## src/rtl/cross_bar_rr_if.sv

```systemverilog
// Bus bundle for cross_bar_rr: producer-side write lanes and consumer-side output lanes.
// Write i is taken on a rising edge when wr_en[i] && !full[i]; output j transfers on an edge when valid[j] && !stall[j].
interface cross_bar_rr_if #(
    parameter int N_IN  = 8,
    parameter int N_OUT = 8,
    parameter int WIDTH = 8
);
    logic [N_IN-1:0]        wr_en;
    logic [N_IN*WIDTH-1:0]  d;
    logic [N_IN-1:0]        full;
    logic [N_IN-1:0]        almost_full;
    logic [N_OUT-1:0]       valid;
    logic [N_OUT*WIDTH-1:0] q;
    logic [N_OUT-1:0]       stall;

    modport slave (input wr_en, d, stall, output full, almost_full, valid, q);
    modport master (output wr_en, d, stall, input full, almost_full, valid, q);
endinterface

```

## src/rtl/cross_bar_rr.sv

```systemverilog
// N_IN x N_OUT crossbar: per-input FWFT FIFOs, one round-robin arbiter per output, registered outputs with stall.
// Define CROSS_BAR_PERF_EN to add per-output grant counters (grant_cnt) with a synchronous clear (clr_cnt).
module cross_bar_rr #(
    parameter int N_IN      = 8,
    parameter int N_OUT     = 8,
    parameter int WIDTH     = 8,
    parameter int DEPTH     = 4,
    parameter int AF_MARGIN = 1
) (
    input  logic                 clk,
    input  logic                 rst_n,
`ifdef CROSS_BAR_PERF_EN
    input  logic                 clr_cnt,
    output logic [N_OUT*16-1:0]  grant_cnt,
`endif
    cross_bar_rr_if.slave        bus
);
    localparam int DW = $clog2(N_OUT);
    localparam int PW = $clog2(N_IN);
    localparam int AW = $clog2(DEPTH);
    localparam int CW = AW + 1;

    logic [WIDTH-1:0]   mem [N_IN][DEPTH];
    logic [AW-1:0]      wr_ptr [N_IN];
    logic [AW-1:0]      rd_ptr [N_IN];
    logic [CW-1:0]      count [N_IN];
    logic [N_IN-1:0]    push, pop, empty, discard, full_w, af_w;
    logic [WIDTH-1:0]   head [N_IN];
    logic [DW-1:0]      head_dest [N_IN];
    logic [N_IN-1:0]    req [N_OUT];
    logic [PW-1:0]      ptr [N_OUT];
    logic [N_OUT-1:0]   load_ok, gnt_any, valid_r;
    logic [PW-1:0]      gnt_idx [N_OUT];
    logic [WIDTH-1:0]   q_r [N_OUT];
    logic [N_OUT*WIDTH-1:0] q_flat;

    // Flags come from the registered count only, so a same-cycle pop never admits a write into a full FIFO.
    always_comb begin
        for (int i = 0; i < N_IN; i++) begin
            empty[i]     = (count[i] == '0);
            full_w[i]    = (count[i] == CW'(DEPTH));
            af_w[i]      = (count[i] >= CW'(DEPTH - AF_MARGIN));
            push[i]      = bus.wr_en[i] && !full_w[i];
            head[i]      = mem[i][rd_ptr[i]];
            head_dest[i] = head[i][WIDTH-1 -: DW];
            discard[i]   = !empty[i] && (int'(head_dest[i]) >= N_OUT);
        end
    end

    always_comb begin
        for (int j = 0; j < N_OUT; j++) begin
            for (int i = 0; i < N_IN; i++) begin
                req[j][i] = !empty[i] && (int'(head_dest[i]) == j);
            end
        end
    end

    // Round-robin scan from ptr[j] upward; heads with an out-of-range destination are dropped here too.
    always_comb begin
        int idx;
        idx     = 0;
        gnt_any = '0;
        pop     = discard;
        for (int j = 0; j < N_OUT; j++) begin
            gnt_idx[j] = '0;
            load_ok[j] = !valid_r[j] || !bus.stall[j];
            if (load_ok[j]) begin
                for (int k = 0; k < N_IN; k++) begin
                    idx = int'(ptr[j]) + k;
                    if (idx >= N_IN) idx = idx - N_IN;
                    if (!gnt_any[j] && req[j][idx]) begin
                        gnt_any[j] = 1'b1;
                        gnt_idx[j] = PW'(idx);
                    end
                end
            end
            if (gnt_any[j]) pop[gnt_idx[j]] = 1'b1;
        end
    end

    always_ff @(posedge clk) begin
        for (int i = 0; i < N_IN; i++) begin
            if (push[i]) mem[i][wr_ptr[i]] <= bus.d[i*WIDTH +: WIDTH];
        end
    end

    always_ff @(posedge clk or negedge rst_n) begin
        if (!rst_n) begin
            for (int i = 0; i < N_IN; i++) begin
                wr_ptr[i] <= '0;
                rd_ptr[i] <= '0;
                count[i]  <= '0;
            end
        end else begin
            for (int i = 0; i < N_IN; i++) begin
                if (push[i]) wr_ptr[i] <= wr_ptr[i] + AW'(1);
                if (pop[i])  rd_ptr[i] <= rd_ptr[i] + AW'(1);
                count[i] <= count[i] + CW'(push[i]) - CW'(pop[i]);
            end
        end
    end

    always_ff @(posedge clk or negedge rst_n) begin
        if (!rst_n) begin
            valid_r <= '0;
            for (int j = 0; j < N_OUT; j++) begin
                q_r[j] <= '0;
                ptr[j] <= '0;
            end
        end else begin
            for (int j = 0; j < N_OUT; j++) begin
                if (gnt_any[j]) begin
                    q_r[j]     <= head[gnt_idx[j]];
                    valid_r[j] <= 1'b1;
                    ptr[j]     <= (gnt_idx[j] == PW'(N_IN - 1)) ? '0 : gnt_idx[j] + PW'(1);
                end else if (load_ok[j]) begin
                    valid_r[j] <= 1'b0;
                end
            end
        end
    end

    always_comb begin
        q_flat = '0;
        for (int j = 0; j < N_OUT; j++) q_flat[j*WIDTH +: WIDTH] = q_r[j];
    end

    assign bus.full        = full_w;
    assign bus.almost_full = af_w;
    assign bus.valid       = valid_r;
    assign bus.q           = q_flat;

`ifdef CROSS_BAR_PERF_EN
    logic [15:0] cnt [N_OUT];

    // Clear takes priority over a grant in the same cycle.
    always_ff @(posedge clk or negedge rst_n) begin
        if (!rst_n) begin
            for (int j = 0; j < N_OUT; j++) cnt[j] <= '0;
        end else if (clr_cnt) begin
            for (int j = 0; j < N_OUT; j++) cnt[j] <= '0;
        end else begin
            for (int j = 0; j < N_OUT; j++) begin
                if (gnt_any[j]) cnt[j] <= cnt[j] + 16'd1;
            end
        end
    end

    always_comb begin
        grant_cnt = '0;
        for (int j = 0; j < N_OUT; j++) grant_cnt[j*16 +: 16] = cnt[j];
    end
`endif
endmodule

```

## src/flat_wrapper.sv

```systemverilog
// flat-port wrapper written by rule: the top's interface ports become plain ports
module cross_bar_rr_flat 
#(
    parameter int N_IN      = 8,
    parameter int N_OUT     = 8,
    parameter int WIDTH     = 8,
    parameter int DEPTH     = 4,
    parameter int AF_MARGIN = 1
)
  (clk, rst_n, bus_wr_en, bus_d, bus_stall, bus_full, bus_almost_full, bus_valid, bus_q);
  cross_bar_rr_if #(.N_IN(N_IN), .N_OUT(N_OUT), .WIDTH(WIDTH)) bus_i ();
  input  logic clk;
  input  logic rst_n;
  input wire logic [$bits(bus_i.wr_en)-1:0] bus_wr_en;
  input wire logic [$bits(bus_i.d)-1:0] bus_d;
  input wire logic [$bits(bus_i.stall)-1:0] bus_stall;
  output wire logic [$bits(bus_i.full)-1:0] bus_full;
  output wire logic [$bits(bus_i.almost_full)-1:0] bus_almost_full;
  output wire logic [$bits(bus_i.valid)-1:0] bus_valid;
  output wire logic [$bits(bus_i.q)-1:0] bus_q;
  assign bus_i.wr_en = bus_wr_en;
  assign bus_i.d = bus_d;
  assign bus_i.stall = bus_stall;
  assign bus_full = bus_i.full;
  assign bus_almost_full = bus_i.almost_full;
  assign bus_valid = bus_i.valid;
  assign bus_q = bus_i.q;
  cross_bar_rr #(.N_IN(N_IN), .N_OUT(N_OUT), .WIDTH(WIDTH), .DEPTH(DEPTH), .AF_MARGIN(AF_MARGIN)) u_core (.clk(clk), .rst_n(rst_n), .bus(bus_i));
endmodule
```

## config.mk

```make
export PLATFORM = ihp-sg13g2
export DESIGN_NAME = cross_bar_rr_flat
export DESIGN_NICKNAME = d
export VERILOG_FILES = /design/src/rtl/cross_bar_rr_if.sv /design/src/rtl/cross_bar_rr.sv /design/src/flat_wrapper.sv
export SDC_FILE = /design/constraint.sdc
export NUM_CORES = 1
export LEC_CHECK = 0
export ABC_AREA = 1
export BUFFER_PORTS_ARGS = -buffer_cell sg13g2_buf_4
export CORE_MARGIN = 17
export CORE_UTILIZATION = 62
export CTS_BUF_LIST = sg13g2_buf_8
export DETAILED_ROUTE_END_ITERATION = 10
export PLACE_DENSITY = 0.83
export SETUP_SLACK_MARGIN = 0.05
export SYNTH_ARGS = -nofsm -noshare
export SYNTH_HDL_FRONTEND = slang
export SYNTH_SLANG_ARGS = --single-unit
```

## constraint.sdc

```tcl
create_clock -name clk -period 5.63 [get_ports clk]
set_input_delay 1.126 -clock clk [delete_from_list [all_inputs] [get_ports clk]]
set_output_delay 1.126 -clock clk [all_outputs]
set_load 0.005 [all_outputs]
```

# Yosys cells after proc, flatten, opt, wreduce, memory -nomap -nowiden

Memories as Yosys holds them, arrays and structs flattened.
Index checks and enable logic that the tools add are counted.

Memories: 1
RAM bits: 256
Input bits: 82
Output and inout port bits: 88
Word-level logic and storage cells: 1408
Flip-flop bits (word level): 152

Reduce and logical (&&, ||, !) cells: 264
Mux-type cells: 648
Add/subtract/negate cells: 160
Bitwise operators: 31
$lt $le $gt $ge: 184
Equal/unequal tests: 72

Memory list:

| name       | words | bits a word | rd ports | clocked after Yosys merged registers in | wr ports | line               | source |
|---|---|---|---|---|---|---|---|
| u_core.mem | 8     | 32          | 8        | 0                                       | 8        | cross_bar_rr.sv:23 | `logic [WIDTH-1:0] mem [N_IN][DEPTH];` |

Operator list:

| kind                                                                | number |
|---|---|
| 2-to-1 mux 32 bit                                                   | 136 |
| less-than comparator 32 x 5 -> 1 bit (second input constant)        | 64 |
| greater-or-equal comparator 32 x 5 -> 1 bit (second input constant) | 56 |
| subtractor 32 x 5 -> 32 bit (second input constant)                 | 56 |
| 2-to-1 mux 8 bit                                                    | 48 |
| 2-to-1 mux 1 bit                                                    | 288 |
| 2-to-1 mux 3 bit                                                    | 80 |
| binary-select mux 1 bit (select 3 bit)                              | 64 |
| binary-select mux 8 bit (select 3 bit)                              | 8 |
| == test 3 bit (second input constant)                               | 48 |
| logical AND 1 bit                                                   | 144 |
| adder 3 x 3 -> 4 bit (second input constant)                        | 32 |
| binary-select mux 8 bit (select 2 bit)                              | 8 |
| demux 8 bit (select 2 bit)                                          | 8 |
| logical NOT 1 bit                                                   | 88 |
| adder 3 x 2 -> 4 bit (second input constant)                        | 16 |
| bitwise OR 8 bit                                                    | 7 |
| == test 3 x 2 -> 1 bit (second input constant)                      | 16 |
| greater-or-equal comparator 3 bit (second input constant)           | 16 |
| logical NOT 3 bit                                                   | 16 |
| inverter 2 -> 3 bit                                                 | 16 |
| subtractor 3 x 4 -> 5 bit (second input constant)                   | 8 |
| adder 2 x 1 -> 2 bit (second input constant)                        | 16 |
| adder 3 x 1 -> 4 bit (second input constant)                        | 8 |
| other kinds (14)                                                    | 112 |

# Logic depth before layout (Yosys ltp)

Word-level depth: 59
Depth in mapped cells: 34

# Worst setup path before layout

No wires, ideal clock.

Kind: register -> register
Start point: register u_core.rd_ptr[0] in the netlist's numbering
End point: register u_core.count[14] in the netlist's numbering
Setup slack: 3155 ps
Cell stages (with the launch flop): 33
Clock period less this slack: 2475 ps
Arrival: 2357 ps
Cells stage by stage: dfrbpq_1 -> buf_16 -> inv_8 -> buf_16 -> nand2_2 -> nand3_1 -> nand2_2 -> nor2_2 -> buf_8 -> nand3_1 -> nand3_1 -> nand3b_1 -> nand2_1 -> nor2_2 -> nand3_1 -> buf_2 -> nor2_1 -> nand3_1 -> nand3_1 -> nand2_1 -> buf_4 -> nor2_2 -> buf_8 -> nand3_1 -> nand2_1 -> nor2_2 -> nand2_2 -> nand2_2 -> xnor2_1 -> nand2_2 -> nand2_1 -> nand2_2 -> nand2_2

Cells in the longest elaborated chain, start to end: 59

RTL lines:

| what                                                  | line               | source |
|---|---|---|
| from (decl)                                           | cross_bar_rr.sv:25 | `logic [AW-1:0] rd_ptr [N_IN];` |
| from (signal, indexed assignment)                     | cross_bar_rr.sv:97 | `if (pop[i]) rd_ptr[i] <= rd_ptr[i] + AW'(1);` |
| inverter 2 -> 3 bit (not written as such) *           | cross_bar_rr.sv:44 | `head[i] = mem[i][rd_ptr[i]];` |
| binary-select mux 8 bit (select 2 bit) *              | cross_bar_rr.sv:44 |  |
| 2-to-1 mux 8 bit (not written as such) * (2 in a row) | cross_bar_rr.sv:44 |  |
| logical NOT 3 bit                                     | cross_bar_rr.sv:53 | `req[j][i] = !empty[i] && (int'(head_dest[i]) == j);` |
| logical AND 1 bit                                     | cross_bar_rr.sv:53 |  |
| binary-select mux 1 bit (select 3 bit)                | cross_bar_rr.sv:71 | `if (!gnt_any[j] && req[j][idx]) begin` |
| 2-to-1 mux 1 bit (not written as such) (2 in a row)   | cross_bar_rr.sv:71 |  |
| 2-to-1 mux 1 bit                                      | cross_bar_rr.sv:71 |  |
| (+41 left out)                                        | --                 |  |
| 2-to-1 mux 8 bit                                      | cross_bar_rr.sv:77 | `if (gnt_any[j]) pop[gnt_idx[j]] = 1'b1;` |
| bitwise OR 8 bit (no line)                            | --                 |  |
| 2-to-1 mux 8 bit                                      | cross_bar_rr.sv:77 |  |
| bitwise OR 8 bit (no line)                            | --                 |  |
| 2-to-1 mux 8 bit                                      | cross_bar_rr.sv:77 |  |
| bitwise OR 8 bit (no line)                            | --                 |  |
| 2-to-1 mux 8 bit *                                    | cross_bar_rr.sv:77 |  |
| subtractor 3 x 1 -> 3 bit *                           | cross_bar_rr.sv:98 | `count[i] <= count[i] + CW'(push[i]) - CW'(pop[i]);` |
| to (signal, indexed assignment)                       | cross_bar_rr.sv:98 |  |
| to (decl)                                             | cross_bar_rr.sv:26 | `logic [CW-1:0] count [N_IN];` |

Every way passes the cells marked *; elsewhere a longest branch is shown, timed or not. The select of a mux whose other input is x is not followed.
A chain may end at the register's enable or synchronous reset.

# Worst setup path after layout

Start point: register u_core.rd_ptr[14] in the netlist's numbering
End point: register u_core.count[20] in the netlist's numbering

The elaborated chain is that of the path after synthesis.

==> impl_metrics.json <==
{
  "outcome": "completed",
  "max_stage_delay_ps": 420,
  "fin_area_sq_um": 54900,
  "dieArea_sq_um": 102000,
  "n_fill_cell": 4023,
  "clkSinkCount": 408,
  "tapCellCount": 0,
  "avgViaCountPerCell": 6.24,
  "yosys-top-cells-area": "dfrbpq_1, nand2_1, nand3_1",
  "vias": 27300,
  "path_clk_slew_ps": 30,
  "relSlewSlack_pct": 65.7,
  "synthesis.area_sq_um": 50300,
  "cp.required_ps": 5830,
  "cts_setup_buffers": 0,
  "clock_latency_ps": 340,
  "synth-seq-cells": 408,
  "postPlaceCellArea_sq_um": 53300,
  "drv_cap": 0,
  "synth.distinct_cells": 38,
  "dpl.hpwl_um": 90500,
  "cts.root.buffer_cell": "buf_8",
  "grt_pass1_wl_um": 173000,
  "yosysTopAreaCell": "dfrbpq_1",
  "num_io_pins": 170,
  "finalSetupTns_ps": 0,
  "die_h_um": 319,
  "grt_use_metal3_pct": 23.1,
  "finalWirelength_um": 113000,
  "utilization_pct": 69.0,
  "grt_max_degree": 9,
  "synth_flop_cell": "dfrbpq_1",
  "r2r-start": "u_core.rd_ptr[14]$_DFFE_PN0P_",
  "fin_nets": 4458,
  "worstSetupStartpoint": "u_core.rd_ptr[14]$_DFFE_PN0P_",
  "rsz0062_at_grt": "false",
  "criticalPathCategory": "flop to flop",
  "hold_viol_final": 0,
  "gr-usage-metal2_pct": 33.2,
  "diodes": 0,
  "numCtsBuffers": 61,
  "grt_usage_pct": 14.2,
  "ctsResizeCount": 0,
  "r2r-end": "u_core.count[20]$_DFF_PN0_",
  "crit_top_cell": "nand2_1",
  "port_buffers": 169,
  "synthTopCellsByCount": "nand2_1, nand3_1, o21ai_1",
  "num_rows": 74,
  "cts_tree": "done",
  "finalSetupViolCount": 0,
  "dr.pass1.iters": 5,
  "synth_area_per_cell_sq_um": 12.7,
  "fmax_ghz": 0.278,
  "overflow": 0,
  "drc": 0,
  "hold_buffers": 0,
  "grt_use_metal4_pct": 1.65,
  "period_needed_ps": 3600,
  "start_util_pct": 63.2,
  "ant_nets": 0,
  "ys_warn_count": 1,
  "finalNonFillerCells": 4383,
  "yosysSeqAreaShare_pct": 39.8,
  "cp-endpoint": "u_core.count[20]$_DFF_PN0_",
  "grt_pass1_vias": 26100,
  "drtIter0Drc": 2441,
  "cts_buffer_depth": 3,
  "die_x_um": 319,
  "cp-end-kind": "flop",
  "grt-busiest-layer": "Metal2",
  "slew_viol_final": 0,
  "final.setup_skew_ps": 28.2,
  "place_congestion": 0.593,
  "worst_pin_slew_ps": 860,
  "arrival_ps": 3800,
  "post-route-period-util_pct": 64.0,
  "drv_fanout": 0,
  "cp-start-kind": "flop",
  "r2r_cells": 30,
  "hp-class": "flop to flop",
  "crit_slowest_cell": "a21oi_1",
  "synth_top_cell_area_share_pct": 39.8,
  "wl_per_cell_um": 25.8,
  "core_sq_um": 79500,
  "cts_htree_levels": 3,
  "antenna_found_initial": 0,
  "syn_inst": 3946,
  "syn_to_final_growth_pct": 9.18,
  "cp_max_fo": 8,
  "synth_most_common_cell": "nand2_1",
  "drive_gt1_share_pct": 10.2,
  "reg2reg_slack_ps": 2030,
  "placedCellCount": 4313
}
==> worst min-delay path by stage <==
stage                                  from                           end  slack (ps)  cells past startpoint
5_1_grt        u_core.bus.q[38]$_DFFE_PN0P_  u_core.bus.q[38]$_DFFE_PN0P_         290                      1
3_5_place_dp   u_core.bus.q[21]$_DFFE_PN0P_  u_core.bus.q[21]$_DFFE_PN0P_         270                      1
2_1_floorplan  u_core.wr_ptr[0]$_DFFE_PN0P_  u_core.wr_ptr[0]$_DFFE_PN0P_         260                      1
4_1_cts        u_core.bus.q[38]$_DFFE_PN0P_  u_core.bus.q[38]$_DFFE_PN0P_         280                      1
3_3_place_gp   u_core.bus.q[23]$_DFFE_PN0P_  u_core.bus.q[23]$_DFFE_PN0P_         270                      1
6_report       u_core.bus.q[38]$_DFFE_PN0P_  u_core.bus.q[38]$_DFFE_PN0P_         280                      1
==> layer usage <==
layer / vias to the layer above / routed length, um
Metal3: 1344 / 50300
Metal2: 12200 / 51800
Metal5: - / 693
Metal4: 65 / 10200
Metal1: 13700 / -
==> placed cells by master (no fill, tap or decap) <==
master and instances:
and2_2 1, nor3_2 9, nand2_2 86, buf_1 217, nor3_1 28, nand4_1 20, inv_4 7, inv_8 8
inv_1 385, nor2_2 70, mux2_1 4, a221oi_1 11, nor2b_1 51, xor2_1 20, tiehi 256, a22oi_1 23
nand3_1 619, a21oi_1 201, nand2b_2 1, nand2b_1 47, buf_4 169, nand2_1 932, dfrbpq_1 408, inv_16 1
and2_1 8, a21o_1 6, xnor2_1 60, or2_1 1, and3_1 19, o21ai_1 420, nor2b_2 8, buf_8 65
inv_2 8, a21oi_2 11, buf_2 1, nor2_1 194, nand3b_1 8
==> state kept, by name (all words and copies together) (netlist names) <==
register / count
u_core.bus.q: 64
u_core.mem: 256
u_core.count: 24
u_core.ptr: 24
u_core.rd_ptr: 16
u_core.bus.valid: 8
u_core.wr_ptr: 16
==> per-stage QoR <==
stage / hold WS, ps / setup slack [ps]
after floorplan: 260 / 3160
after global placement: 268 / 2260
after detailed placement: 271 / 2180
after CTS: 280 / 2160
after global routing: 288 / 1740
final: 276 / 2030
==> cell families (layout without fill, tap and decap cells) <==
| family | after synthesis | after routing | synth area share [%] |
|---|---|---|---|
| other | 1 | 256 | 0.0144 |
| muxes | 4 | 4 | 0.144 |
| buffers and inverters | 679 | 861 | 10.4 |
| and+or+nand+nor | 2102 | 2102 | 34.9 |
| xor gates and xnor gates | 80 | 80 | 2.31 |
| AOI/OAI and AO/OA | 672 | 672 | 12.5 |
| DFF | 408 | 408 | 39.8 |
==> worst max-delay path, delay by kind of cell, from the launching register on <==
family	cells	cell delay, ps
compound gates	1	420
flops	1	250
simple gates	25	2160
xor+xnor	1	160
buf+inv	3	490
==> cell type report <==
cell class,instances,area (sq um),area share (%)
Multi-Input combinational cell,2858,25100,45.7
Sequential cell,408,20000,36.4
Timing Repair Buffer,387,4040,7.36
Inverter,404,2380,4.33
Tie cell,256,1860,3.39
Clock buffer,65,1530,2.79
Clock inverter,5,32.7,0.0595
Power is not shown: default switching activity piles up to over one toggle a cycle in this logic, so the estimate is an artifact.
